<file path="src/rtl/qutrit_op_sequencer.sv">
// Command sequencer feeding the qutrit core: FIFO-buffered SU(3) op bursts with settle gaps and a resonance-loss fault.
// Optional: define QSEQ_H_DECAY_EN to halve h_input on each held cycle of a burst (annealed perturbation).
module qutrit_op_sequencer #(
   parameter int unsigned DEPTH         = 8,
   parameter int unsigned SETTLE_CYCLES = 4,
   parameter int unsigned LOSS_LIMIT    = 16
) (
   input  logic                     clk,
   input  logic                     reset,
   input  logic                     cmd_valid,
   output logic                     cmd_ready,
   input  logic [3:0]               cmd_op,
   input  logic [31:0]              cmd_h,
   input  logic [7:0]               cmd_repeat,
   input  logic                     resonance_active,
   input  logic                     fault_clear,
   output logic [3:0]               q_op,
   output logic [31:0]              h_input,
   output logic                     busy,
   output logic                     fault,
   output logic [$clog2(DEPTH):0]   fifo_count,
   output logic [15:0]              ops_issued
);

   localparam int unsigned AW = $clog2(DEPTH);
   localparam int unsigned CW = AW + 1;
   localparam int unsigned SW = $clog2(SETTLE_CYCLES + 2);
   localparam int unsigned LW = $clog2(LOSS_LIMIT + 1);

   typedef struct packed {
      logic [3:0]  op;
      logic [31:0] h;
      logic [7:0]  rpt;
   } cmd_t;

   typedef enum logic [1:0] {S_IDLE, S_ISSUE, S_SETTLE, S_FAULT} state_t;

   state_t        state_q, state_d;
   cmd_t          mem [DEPTH];
   cmd_t          head;
   logic [AW-1:0] wr_ptr, rd_ptr;
   logic [CW-1:0] count_q;
   logic [7:0]    cnt_q, cnt_d;
   logic [SW-1:0] settle_q, settle_d;
   logic [LW-1:0] loss_q, loss_d;
   logic [3:0]    q_op_d;
   logic [31:0]   h_d;
   logic [15:0]   ops_d;
   logic          push, pop, flush, full, empty;

   assign full       = (count_q == CW'(DEPTH));
   assign empty      = (count_q == '0);
   assign cmd_ready  = !full && (state_q != S_FAULT);
   assign push       = cmd_valid && cmd_ready;
   assign head       = mem[rd_ptr];
   assign busy       = (state_q != S_IDLE) || !empty;
   assign fault      = (state_q == S_FAULT);
   assign fifo_count = count_q;

   // Command storage; a fault flush only rewinds the pointers
   always_ff @(posedge clk) begin
      if (push) mem[wr_ptr] <= {cmd_op, cmd_h, cmd_repeat};
   end

   always_ff @(posedge clk) begin
      if (reset || flush) begin
         wr_ptr  <= '0;
         rd_ptr  <= '0;
         count_q <= '0;
      end else begin
         if (push) wr_ptr <= wr_ptr + AW'(1);
         if (pop)  rd_ptr <= rd_ptr + AW'(1);
         case ({push, pop})
            2'b10:   count_q <= count_q + CW'(1);
            2'b01:   count_q <= count_q - CW'(1);
            default: count_q <= count_q;
         endcase
      end
   end

   always_ff @(posedge clk) begin
      if (reset) begin
         state_q    <= S_IDLE;
         q_op       <= '0;
         h_input    <= '0;
         cnt_q      <= '0;
         settle_q   <= '0;
         loss_q     <= '0;
         ops_issued <= '0;
      end else begin
         state_q    <= state_d;
         q_op       <= q_op_d;
         h_input    <= h_d;
         cnt_q      <= cnt_d;
         settle_q   <= settle_d;
         loss_q     <= loss_d;
         ops_issued <= ops_d;
      end
   end

   always_comb begin
      state_d  = state_q;
      q_op_d   = q_op;
      h_d      = h_input;
      cnt_d    = cnt_q;
      settle_d = settle_q;
      loss_d   = loss_q;
      ops_d    = ops_issued;
      pop      = 1'b0;
      flush    = 1'b0;

      case (state_q)
         S_IDLE: begin
            loss_d = '0;
            if (!empty) begin
               pop     = 1'b1;
               q_op_d  = head.op;
               h_d     = head.h;
               cnt_d   = head.rpt;
               state_d = S_ISSUE;
            end else begin
               q_op_d = '0;
               h_d    = '0;
            end
         end
         S_ISSUE: begin
            ops_d = ops_issued + 16'd1;
            if (cnt_q != 8'd0) begin
               cnt_d = cnt_q - 8'd1;
`ifdef QSEQ_H_DECAY_EN
               h_d   = h_input >> 1;
`else
               h_d   = h_input;
`endif
            end else begin
               q_op_d = '0;
               h_d    = '0;
               if (SETTLE_CYCLES == 0) begin
                  state_d = S_IDLE;
               end else begin
                  state_d  = S_SETTLE;
                  settle_d = SW'(SETTLE_CYCLES - 1);
               end
            end
         end
         S_SETTLE: begin
            q_op_d = '0;
            h_d    = '0;
            if (settle_q == '0) state_d = S_IDLE;
            else                settle_d = settle_q - SW'(1);
         end
         S_FAULT: begin
            q_op_d = '0;
            h_d    = '0;
            loss_d = '0;
            if (fault_clear) state_d = S_IDLE;
         end
         default: state_d = S_IDLE;
      endcase

      // Resonance monitor overrides any burst-end decision made above
      if (state_q == S_ISSUE || state_q == S_SETTLE) begin
         if (resonance_active) begin
            loss_d = '0;
         end else if (loss_q == LW'(LOSS_LIMIT - 1)) begin
            state_d = S_FAULT;
            q_op_d  = '0;
            h_d     = '0;
            loss_d  = '0;
            flush   = 1'b1;
         end else begin
            loss_d = loss_q + LW'(1);
         end
      end
   end

endmodule

</file>
<file path="config.mk">
export PLATFORM = ihp-sg13g2
export DESIGN_NAME = qutrit_op_sequencer
export DESIGN_NICKNAME = d
export VERILOG_FILES = /design/src/rtl/qutrit_op_sequencer.sv
export SDC_FILE = /design/constraint.sdc
export NUM_CORES = 1
export LEC_CHECK = 0
export BUFFER_PORTS_ARGS = -buffer_cell sg13g2_buf_2
export CORE_UTILIZATION = 45
export DETAILED_ROUTE_END_ITERATION = 10
export PLACE_DENSITY_LB_ADDON = 0.2
export SYNTH_ARGS = -nofsm -noshare
export SYNTH_HDL_FRONTEND = slang
export SYNTH_SLANG_ARGS = --single-unit
export TNS_END_PERCENT = 20
</file>
<file path="constraint.sdc">
create_clock -name clk -period 1.4 [get_ports clk]
set_input_delay 0.07 -clock clk [delete_from_list [all_inputs] [get_ports clk]]
set_output_delay 0.07 -clock clk [all_outputs]
set_load 0.05 [all_outputs]
</file>
**Word level (Yosys, flattened, before mapping)**

Memories as Yosys holds them, arrays and structs flattened. A register that Yosys moved wholly into a read port is not among the register bits.
Cells that the tools add are included.

- Output and inout bits: 59
- Bits of input ports: 49
- Memory bits (writable): 352
- Logic and storage cells: 91
- Flip-flop bits (word level): 80
- Memories: 1

Memory list:

| memory | words | bits a word | read ports | clocked after memory_dff | write ports | RTL line | text |
|---|---|---|---|---|---|---|---|
| mem | 8 | 44 | 1 | 1 | 1 | 39 | `cmd_t mem [DEPTH];` |

- Reduce and logical (&&, ||, !) cells: 20
- Add/subtract/negate cells: 8
- Multiplexer cells: 40
- Equality and inequality tests: 12

Operators by type and width:

| kind | number |
|---|---|
| $mux 32 | 5 |
| $pmux 32 s3 | 1 |
| $mux 4 | 5 |
| $mux 5 | 4 |
| $add 16x1->16 const B | 1 |
| $mux 8 | 2 |
| $pmux 8 s2 | 1 |
| $mux 2 | 7 |
| $mux 3 | 4 |
| $pmux 4 s3 | 1 |
| $ne 2x2->1 const B | 5 |
| $reduce_bool 2->1 | 5 |
| $pmux 2 s4 | 1 |
| $pmux 4 s2 | 1 |
| $reduce_bool 8->1 | 1 |
| $sub 8x1->8 const B | 1 |
| $mux 1 | 7 |
| $add 3x1->3 const B | 2 |
| $eq 2x2->1 const B | 3 |
| $pmux 3 s2 | 1 |
| $reduce_and 3->1 | 2 |
| $add 5x1->5 const B | 1 |
| $eq 5x4->1 const B | 1 |
| $add 4x1->4 const B | 1 |
| 11 further kinds | 17 |

**Longest topological paths before layout**

Gate-level depths: netlist of the first run.

- Word-level depth: 6
- Gate-level depth with buffers: 9
- Gate-level depth less buffers: 5

**Worst setup path after synthesis of the first run**

Ideal clock, no wire load.

- Path type: register to register
- Start: register count_q[0], in the netlist fifo_count[0]
- End: memory mem[3][7] (netlist bit)
- Stages on the path, launching flop included: 9
- Clock period less this slack: 1621 ps
- Path slack: -221 ps
- Arrival: 1503 ps
- Buffers on the path: 3
- Cells stage by stage: dfrbpq_1 > buf_4 > nor3_1 > a21oi_2 > nor2b_2 > nand4_1 > buf_8 > buf_16 > mux2_1

- Longest elaborated chain between the ends: 6

RTL lines:

| item | RTL line | text |
|---|---|---|
| start: declaration | 42 | `logic [CW-1:0] count_q;` |
| start signal: assignment | 74 | `2'b10: count_q <= count_q + CW'(1);` |
| start signal: assignment | 75 | `2'b01: count_q <= count_q - CW'(1);` |
| start signal: assignment | 76 | `default: count_q <= count_q;` |
| $eq 4x4->1 | 51 | `assign full = (count_q == CW'(DEPTH));` |
| $logic_not 1->1 | 53 | `assign cmd_ready = !full && (state_q != S_FAULT);` |
| $logic_and 1x1->1 | 53 |  |
| via cmd_ready | 11 | `output logic cmd_ready,` |
| $logic_and 1x1->1 | 54 | `assign push = cmd_valid && cmd_ready;` |
| $mux 1 | 62 | `if (push) mem[wr_ptr] <= {cmd_op, cmd_h, cmd_repeat};` |
| $mux 1 (implied by the code) | 62 |  |
| end: declaration | 39 |  |

The timed path passes the listed nets, and every way through them passes these cells.

**Final worst setup path of the first run**

- Start: register state_q[0]
- End: memory mem[3][24] (netlist bit)

- Longest elaborated chain between the ends: 5

RTL lines:

| item | RTL line | text |
|---|---|---|
| start: declaration | 38 | `state_t state_q, state_d;` |
| start signal: assignment | 91 | `state_q <= state_d;` |
| $ne 2x2->1 | 53 |  |
| $logic_and 1x1->1 | 53 |  |
| $logic_and 1x1->1 | 54 |  |
| $mux 1 | 62 |  |
| $mux 1 (implied by the code) | 62 |  |

No other way between the ends.

==> results of run 1 <==
## cells in the mapped netlist, types with 3 or more instances
cell type and count:
xor2_1 14, nor2b_1 45, a21o_1 38, nand2_1 21, a22oi_1 4, a221oi_1 5, buf_16 6, and3_1 3
a21oi_1 53, nor2_1 79, nand2b_1 11, nor4_1 5, nand3b_1 3, dfrbpq_1 435, nand3_1 12, or2_1 5
buf_1 52, mux2_2 5, buf_2 39, nor3_1 12, mux2_1 351, nand4_1 7, inv_1 9, mux4_1 87
buf_4 20, o21ai_1 7, xnor2_1 14, buf_8 42
## worst paths after layout
check / end / slack, ps / depth (start not counted)
worst max-delay path: mem[3][24] / 90 / 8
worst min-delay path: mem[0][6] / 50 / 2
worst max register to register: mem[3][24] / 90 / 8
worst min register to register: loss_q[4] / 280 / 2
## cells by family after synthesis
logic type | count (synthesis) | synth area share [%]
multiplexers | 443 | 26.5
flip-flops | 435 | 57.8
AND/OR/NAND/NOR | 214 | 5.01
buffers and inverters | 168 | 6.33
AO/OA/AOI/OAI | 109 | 3.18
XOR/XNOR | 28 | 1.10
other | 1 | 0.0197
## where the power goes
part	total, W	internal, W	switching (W)
clock	0.0105	0.00685	0.00360
sequential	0.0234	0.0221	0.00135
combinational	0.00915	0.00500	0.00415
## flip-flops by register name, indices dropped and copies added, names as in the netlist, named ones only
name / count
mem: 352
h_input: 32
ops_issued: 16
cnt_q: 8
loss_q: 5
fifo_count: 4
q_op: 4
rd_ptr: 3
settle_q: 3
wr_ptr: 3
state_q: 2
## what timing repair did
item	in CTS	in global routing
resized for setup	0	20
setup buffers	2	17
pin swaps	0	4
hold buffers	35	0
endpoints found under the setup margin	5	133
endpoints found under the hold margin	161	0
## final cells by class
class                   instances  area, µm²  area share [%]
tie cells                     435       3160            7.13
repair buffers                309       3510            7.94
multi-input cells             794      13200            29.9
inverters                       9       49.0           0.111
clock buffers                  66       2990            6.77
flip-flops and latches        435      21300            48.2
## through the flow
step                      setup slack, ps  TNS, ps  instance area [µm²]  utilization (%)  hold WS (ps)
after floorplan                     -77.0    -4490                40000                -           250
after global placement               79.4        0                40400             49.9           263
after detailed placement             9.04        0                40400             49.9           274
after CTS                            45.1        0                44000             54.3         0.811
after global routing                -8.34    -46.5                44300             54.7         0.581
final                                92.7        0                44300             54.7          47.4
## metal layers
| metal | vias to the layer above | GRT usage (%) | share of wire (%) |
|---|---|---|---|
| Metal1 | 6272 | - | - |
| Metal2 | 5209 | 17.5 | 52 |
| Metal3 | 58 | 13.4 | 47 |
| Metal4 | 0 | 0 | 0.38 |
| Metal5 | - | 0 | 0 |
==> out/metrics.cfg, run 1 <==
[status]
status=finished, final reports clean

[critical_path]
endpoint_kind=register
crit_chain=and2_1 -> a21oi_2 -> nor2b_2 -> nand4_1 -> buf_2 -> buf_16 -> buf_8 -> mux2_1
cp_num_buf_inv=3
worstSetupStartpointType=register
crit_required_ps=1560
cp_max_fo=8
slowest_delay_ps=200
arrival_ps=1470
r2r_start=state_q[0]
crit_slowest_cell=dfrbpq_2
cp_top_family=simple AND/OR/NAND/NOR gates
setup.worst_path.start=state_q[0]
crit_type=register to register

[timing]
period_needed_ps=1310
drv_fanout=0
slew_viol_final=0
period_share_pct=93.4
relSlewSlack_pct=87.7
skew_ps=8.08
setup_viol=0
tightest_slew_ps=308
final-hold-violation-count=0
fmax_ghz=0.765

[logic_synthesis]
synth_top_area_share_pct=57.8
synth_cells=1398
yosys_warnings=1
synth_top_area_cell=dfrbpq_1
ys_seq_elements=435
yosysUniqueCellTypes=38
seq_area_frac_synth_pct=57.8
yosys-top-cells-area=dfrbpq_1 (58%), mux2_1 (17%), mux4_1 (9.0%), buf_8 (2.7%), nor2_1 (1.6%)
synth_ff_type=dfrbpq_1
syn_area_mm2=0.0369
synth_area_per_cell_um2=26.4

[drt]
routedLengthmetal2_um=31400
drt_iter0_markers=406
drtAntennaViolNets=0
routed_wirelength_um=60200
wl_per_cell_um=29.4
firstDrtPassIters=4
vias_per_cell=5.63
metal4_wirelength_um=231
drc=0
vias=11500
wl_metal3_um=28600

[die]
die_area_mm2=0.103
core_area_mm2=0.0810
num_rows=75
start_util_pct=45.5
io_pins=108
tap_cells=0
die_w_um=321
die_y_um=321

[worst_hold_path]
hold_start=cmd_repeat[6]
min-delay-path-class=input port to register

[global_routing]
globalRouteTotalUtil_pct=7.64
grt_pass1_vias=13000
grt_pass1_wl_um=92600
grt_max_degree=9
antenna_found_initial=0
overflow=0

[placed_design]
hpwl_um=44500
post-place-cells=1928
io_buffers=107
place_congestion=0.481

[run]
drv_cap=0

[power_and_ir_drop]
power.leakage_nw=2620
cellPowerDensity_mw_per_mm2=972
ir_worst_vdd_mv=14.1
power.total_w=0.0430

[layout]
area_growth_pct=20.1
diodes=0
fin_cells=2048
nNetsFinal=2097
mostFrequentLayoutCell=tiehi
drive_gt1_share_pct=13.8
final_cell_mix=tiehi (435), dfrbpq_1 (430), mux2_1 (351)
fillers=4086

[clocking]
cts_sinks=435
clkTransAtPathRegs_ps=30
numCtsBuffers=64
htreeDepth=3
clk_latency_ps=290
cts_root_buffer=buf_16
cts.path.max_buffers=3
cts_tree=built

No activity file was read; power rests on OpenSTA's default activity.
==> run 2: changes to the inputs <==
==> constraint.sdc (replaced) <==
create_clock -name clk -period 1.4 [get_ports clk]
set_input_delay 0.14 -clock clk [delete_from_list [all_inputs] [get_ports clk]]
set_output_delay 0.14 -clock clk [all_outputs]
set_load 0.05 [all_outputs]
==> out/metrics.cfg, run 2 (same netlist as run 1, synthesis figures left out) <==
[timing]
period_share_pct=93.4  ; about the same
setup_viol=0  ; unchanged
relSlewSlack_pct=87.7  ; about the same
drv_fanout=0  ; unchanged
slew_viol_final=0  ; unchanged
period_needed_ps=1310  ; +0.0155 ps
final-hold-violation-count=0  ; unchanged
fmax_ghz=0.765  ; about the same
holdWs_ps=108  ; +60.3 ps
skew_ps=7.87  ; -0.205 ps
tightest_slew_ps=309  ; +0.535 ps

[placed_design]
place_congestion=0.481  ; unchanged
post-place-cells=1928  ; unchanged
io_buffers=107  ; unchanged
hpwl_um=44500  ; unchanged

[layout]
final_cell_mix=tiehi (435), dfrbpq_1 (430), mux2_1 (351)
fin_cells=2013  ; -1.7%
largest_reg_flops=352  ; unchanged
diodes=0  ; unchanged
nNetsFinal=2062  ; -1.7%
area_growth_pct=18.5
regMostFlops=mem
drive_gt1_share_pct=14.0  ; +0.24 points
mostFrequentLayoutCell=tiehi
largestRegisters=mem x352, h_input x32, ops_issued x16
finalCoreUtilization_pct=54.0  ; -0.69 points

[die]
core_area_mm2=0.0810  ; unchanged
die_w_um=321  ; unchanged
num_rows=75  ; unchanged
die_area_mm2=0.103  ; unchanged
io_pins=108  ; unchanged
die_y_um=321  ; unchanged
start_util_pct=45.5  ; unchanged
tap_cells=0  ; unchanged

[run]
drv_cap=0  ; unchanged

[drt]
vias_per_cell=5.68  ; +0.72%
routed_wirelength_um=60000  ; -0.42%
drc=0  ; unchanged
vias=11400  ; -1.0%
drtAntennaViolNets=0  ; unchanged
wl_per_cell_um=29.8  ; +1.3%
firstDrtPassIters=4  ; unchanged
drt_iter0_markers=402  ; -0.99%

[status]
status=finished, final reports clean

[critical_path]
worstSetupStartpointType=register
endpoint_kind=register
setup.worst_path.start=state_q[0]
cp_max_fo=8  ; unchanged
arrival_ps=1470  ; about the same
r2r_start=state_q[0]
crit_type=register to register
crit_required_ps=1560  ; about the same

[global_routing]
grt.busiest_layer=Metal2
grt_pass1_vias=12900  ; -0.98%
globalRouteTotalUtil_pct=7.61  ; -0.026 points
grt_util_metal2_pct=17.4  ; -0.10 points
overflow=0  ; unchanged
antenna_found_initial=0  ; unchanged
grt.metal3_usage_pct=13.4  ; about the same
grt_max_degree=9  ; unchanged
grt_pass1_wl_um=92100  ; -0.56%
grt.metal4_usage_pct=0  ; unchanged

[power_and_ir_drop]
power.leakage_nw=2650  ; +0.96%
power.total_w=0.0430  ; -0.14%
cellPowerDensity_mw_per_mm2=984  ; +1.1%
ir_worst_vdd_mv=14.1  ; about the same

[clocking]
cts_root_buffer=buf_16
cts_tree=built
numCtsBuffers=64  ; unchanged
cts.path.max_buffers=3  ; unchanged
htreeDepth=3  ; unchanged
clk_latency_ps=290  ; about the same
cts_sinks=435  ; unchanged
clkTransAtPathRegs_ps=30  ; about the same

[worst_hold_path]
hold_start=cmd_h[27]
min-delay-path-class=input port to register

-- run 2: changes by cell type in the layout (fill, tap and decap cells not counted) --
cell,previous run,this run
buf_1,77,76
dlygate4sd3_1,35,1
-- run 2: final cells by class --
type | instances | area, µm²
Tie cell | 435 | 3160
Fill cell | 4116 | 37300
Clock buffer | 66 | 2990
Multi-Input combinational cell | 794 | 13200
Timing Repair Buffer | 274 | 2950
Inverter | 9 | 49.0
Sequential cell | 435 | 21300
-- run 2: metal layers --
metal	vias to the layer above	wire (µm)
Metal1	6203	-
Metal5	-	0
Metal3	61	28500
Metal2	5160	31000
Metal4	0	389
-- run 2: worst max-delay path, cell delays in order (launching register included) --
cell and delay, ps:
dfrbpq_2 200, and2_1 100, a21oi_2 100, nor2b_2 180, nand4_1 150, buf_2 140
buf_16 90, buf_8 90, mux2_1 130
-- run 2: report_power, final --
group / internal [W] / switching (W)
Combinational: 0.00495 / 0.00414
Sequential: 0.0221 / 0.00135
Clock: 0.00685 / 0.00360
-- run 2: repair_timing --
item / in CTS / in global routing
cloned: 0 / 0
setup endpoints to repair: 5 / 133
endpoints found under the hold margin: 1 / 0
pin swaps: 0 / 4
setup buffers: 2 / 16
hold buffers: 1 / 0
gates resized for setup: 0 / 20
-- run 2: final timing paths --
path / end / slack [ps] / cells past startpoint
setup / recovery: mem[3][24] / 90 / 8
hold / removal: mem[0][35] / 110 / 2
setup reg to reg: mem[3][24] / 90 / 8
hold reg to reg: loss_q[4] / 280 / 2
-- run 2: stage by stage --
stage | setup TNS (ps) | setup slack, ps | area [µm²]
global route | -47.3 | -8.34 | 43700
detailed placement | 0 | 9.04 | 40400
global placement | 0 | 79.4 | 40400
floorplan | -4490 | -77.0 | 40000
finish | 0 | 92.7 | 43700
CTS | 0 | 45.1 | 43400
==> run 3: changes to the inputs <==
--- a/config.mk
+++ b/config.mk
@@ -6,8 +6,11 @@
 export NUM_CORES = 1
 export LEC_CHECK = 0
 export BUFFER_PORTS_ARGS = -buffer_cell sg13g2_buf_2
+export CORE_MARGIN = 20
 export CORE_UTILIZATION = 45
 export DETAILED_ROUTE_END_ITERATION = 10
+export GPL_TIMING_DRIVEN = 0
+export MAX_ROUTING_LAYER = Metal4
 export PLACE_DENSITY_LB_ADDON = 0.2
 export SYNTH_ARGS = -nofsm -noshare
 export SYNTH_HDL_FRONTEND = slang
==> out/metrics.cfg, run 3 (same netlist as run 1, synthesis figures left out) <==
[die]
die_w_um=326  ; +1.6%
start_util_pct=45.5  ; unchanged
die_y_um=326  ; +1.6%
core_area_mm2=0.0810  ; unchanged
io_pins=108  ; unchanged
tap_cells=0  ; unchanged
num_rows=75  ; unchanged
die_area_mm2=0.106  ; +3.1%

[timing]
relSlewSlack_pct=88.8  ; +1.1 points
worst_slack_ps=47.7  ; -45.0 ps
rsz0062_at_grt=true
timing.setup.tns_ps=0  ; unchanged
tightest_slew_ps=281  ; -28.2 ps
holdWs_ps=59.1  ; -48.6 ps
fmax_ghz=0.739  ; -3.3%
slew_viol_final=0  ; unchanged
skew_ps=8.11  ; +0.235 ps
setup_viol=0  ; unchanged
drv_fanout=0  ; unchanged
period_share_pct=96.6  ; +3.2 points
final-hold-violation-count=0  ; unchanged
period_needed_ps=1350  ; +45.0 ps

[clocking]
clkTransAtPathRegs_ps=30  ; about the same
clk_latency_ps=290  ; about the same
cts_tree=built
cts_root_buffer=buf_16
htreeDepth=3  ; unchanged
numCtsBuffers=64  ; unchanged
cts.path.max_buffers=3  ; unchanged
cts_sinks=435  ; unchanged
hold_buffers=0  ; -1

[global_routing]
grt_max_degree=9  ; unchanged
grt_pass1_wl_um=101000  ; +10%
overflow=0  ; unchanged
antenna_found_initial=0  ; unchanged
grt_pass1_vias=13200  ; +2.9%
globalRouteTotalUtil_pct=11.4  ; +3.8 points

[layout]
fin_area_mm2=0.0457  ; +4.7%
largest_reg_flops=352  ; unchanged
area_growth_pct=24.1
drive_gt1_share_pct=16.8  ; +2.8 points
multiInputGateArea_mm2=0.0133  ; +0.36%
regMostFlops=mem
regArea_mm2=0.0213  ; about the same
largestRegisters=mem x352, h_input x32, ops_issued x16
final_cell_mix=tiehi (435), dfrbpq_1 (427), mux2_1 (351)
diodes=0  ; unchanged
mostFrequentLayoutCell=tiehi
fillers=3985  ; -3.2%
nNetsFinal=2114  ; +2.5%

[status]
status=finished, final reports clean

[drt]
firstDrtPassIters=4  ; unchanged
vias_per_cell=5.69  ; +0.28%
wl_per_cell_um=33.1  ; +11%
drtAntennaViolNets=0  ; unchanged
vias=11800  ; +2.9%
routed_wirelength_um=68300  ; +14%
drc=0  ; unchanged
drt_iter0_markers=393  ; -2.2%

[placed_design]
dpl_cell_area_mm2=0.0411  ; +1.8%
io_buffers=62  ; -42%
place_congestion=0.606  ; +26%
hpwl_um=50800  ; +14%
place_ws_ps=-818  ; -827 ps

[critical_path]
crit_top_cell=buf_8
cp_max_fo=8  ; unchanged
crit_type=register to register
crit_required_ps=1570  ; about the same
slowest_delay_ps=200  ; about the same
arrival_ps=1520  ; +50 ps
crit_chain=and2_2 -> a21oi_2 -> nor2b_2 -> buf_1 -> nand3b_1 -> buf_8 -> buf_8 -> buf_16 -> mux2_1
crit_slowest_cell=dfrbpq_2
cp_top_family=simple AND/OR/NAND/NOR gates
worstSetupStartpointType=register
cp_num_buf_inv=4  ; +1
endpoint_kind=register

[power_and_ir_drop]
power.leakage_nw=2580  ; -2.6%
power.total_w=0.0443  ; +3.0%
cellPowerDensity_mw_per_mm2=968  ; -1.6%
ir_worst_vdd_mv=21.1  ; +49%

[run]
drv_cap=0  ; unchanged

[worst_hold_path]
min-delay-path-class=input port to register

## run 3: cell types whose count changed in the layout (fill, tap and decap cells not counted), moves of 3 or more
cell      before  now
buf_4         24   39
buf_16        68   82
a21oi_2        2    5
a21oi_1       53   50
nor2_2         2    5
nor2_1        78   75
buf_2        144  104
dfrbpq_1     430  427
dfrbpq_2       5    8
buf_8         27   91
## run 3: worst paths after layout
path | start | end | slack, ps | cells past startpoint
worst max-delay path | state_q[1] | mem[0][4] | 50 | 9
worst max register to register | state_q[1] | mem[0][4] | 50 | 9
worst min-delay path | cmd_h[25] | mem[6][33] | 60 | 2
worst min register to register | loss_q[4] | loss_q[4] | 280 | 2
## run 3: repair_timing
| action | 4_1_cts | 5_1_grt |
|---|---|---|
| endpoints found under the setup margin | 330 | 289 |
| cloned | 0 | 0 |
| gates resized for setup | 189 | 61 |
| setup buffers | 22 | 17 |
| pin swaps | 7 | 8 |
## run 3: area by class of cell
cell class	instances	area share [%]
Buffer	152	5.08
Inverter	9	0.107
Tie cell	435	6.90
Sequential cell	435	46.6
Timing Repair Buffer	174	5.71
Multi-Input combinational cell	794	29.0
Clock buffer	66	6.55
## run 3: stage by stage
step,instances,utilization (%)
2_1_floorplan,1832,-
3_3_place_gp,1894,50.2
3_5_place_dp,1968,50.8
4_1_cts,2049,55.6
5_1_grt,2065,56.5
6_report,2065,56.5
## run 3: worst reg2reg max path: cells and delay by family, from the launching register on
kind / cells / stage delay (ps)
AND/OR/NAND/NOR: 3 / 400
buffers and inverters: 4 / 390
flip-flops: 1 / 200
multiplexers: 1 / 140
AO/OA/AOI/OAI: 1 / 110
## run 3: where the power goes
part           switching (W)  internal (W)
combinational        0.00469       0.00575
clock                0.00362       0.00685
sequential           0.00127        0.0221
total                0.00958        0.0347
## run 3: routing by layer
layer | vias to the layer above | wire (µm) | track usage, %
Metal1 | 6321 | - | -
Metal2 | 5370 | 36400 | 19.6
Metal3 | 61 | 31600 | 14.1
Metal4 | 0 | 320 | 0
Metal5 | - | 0 | -
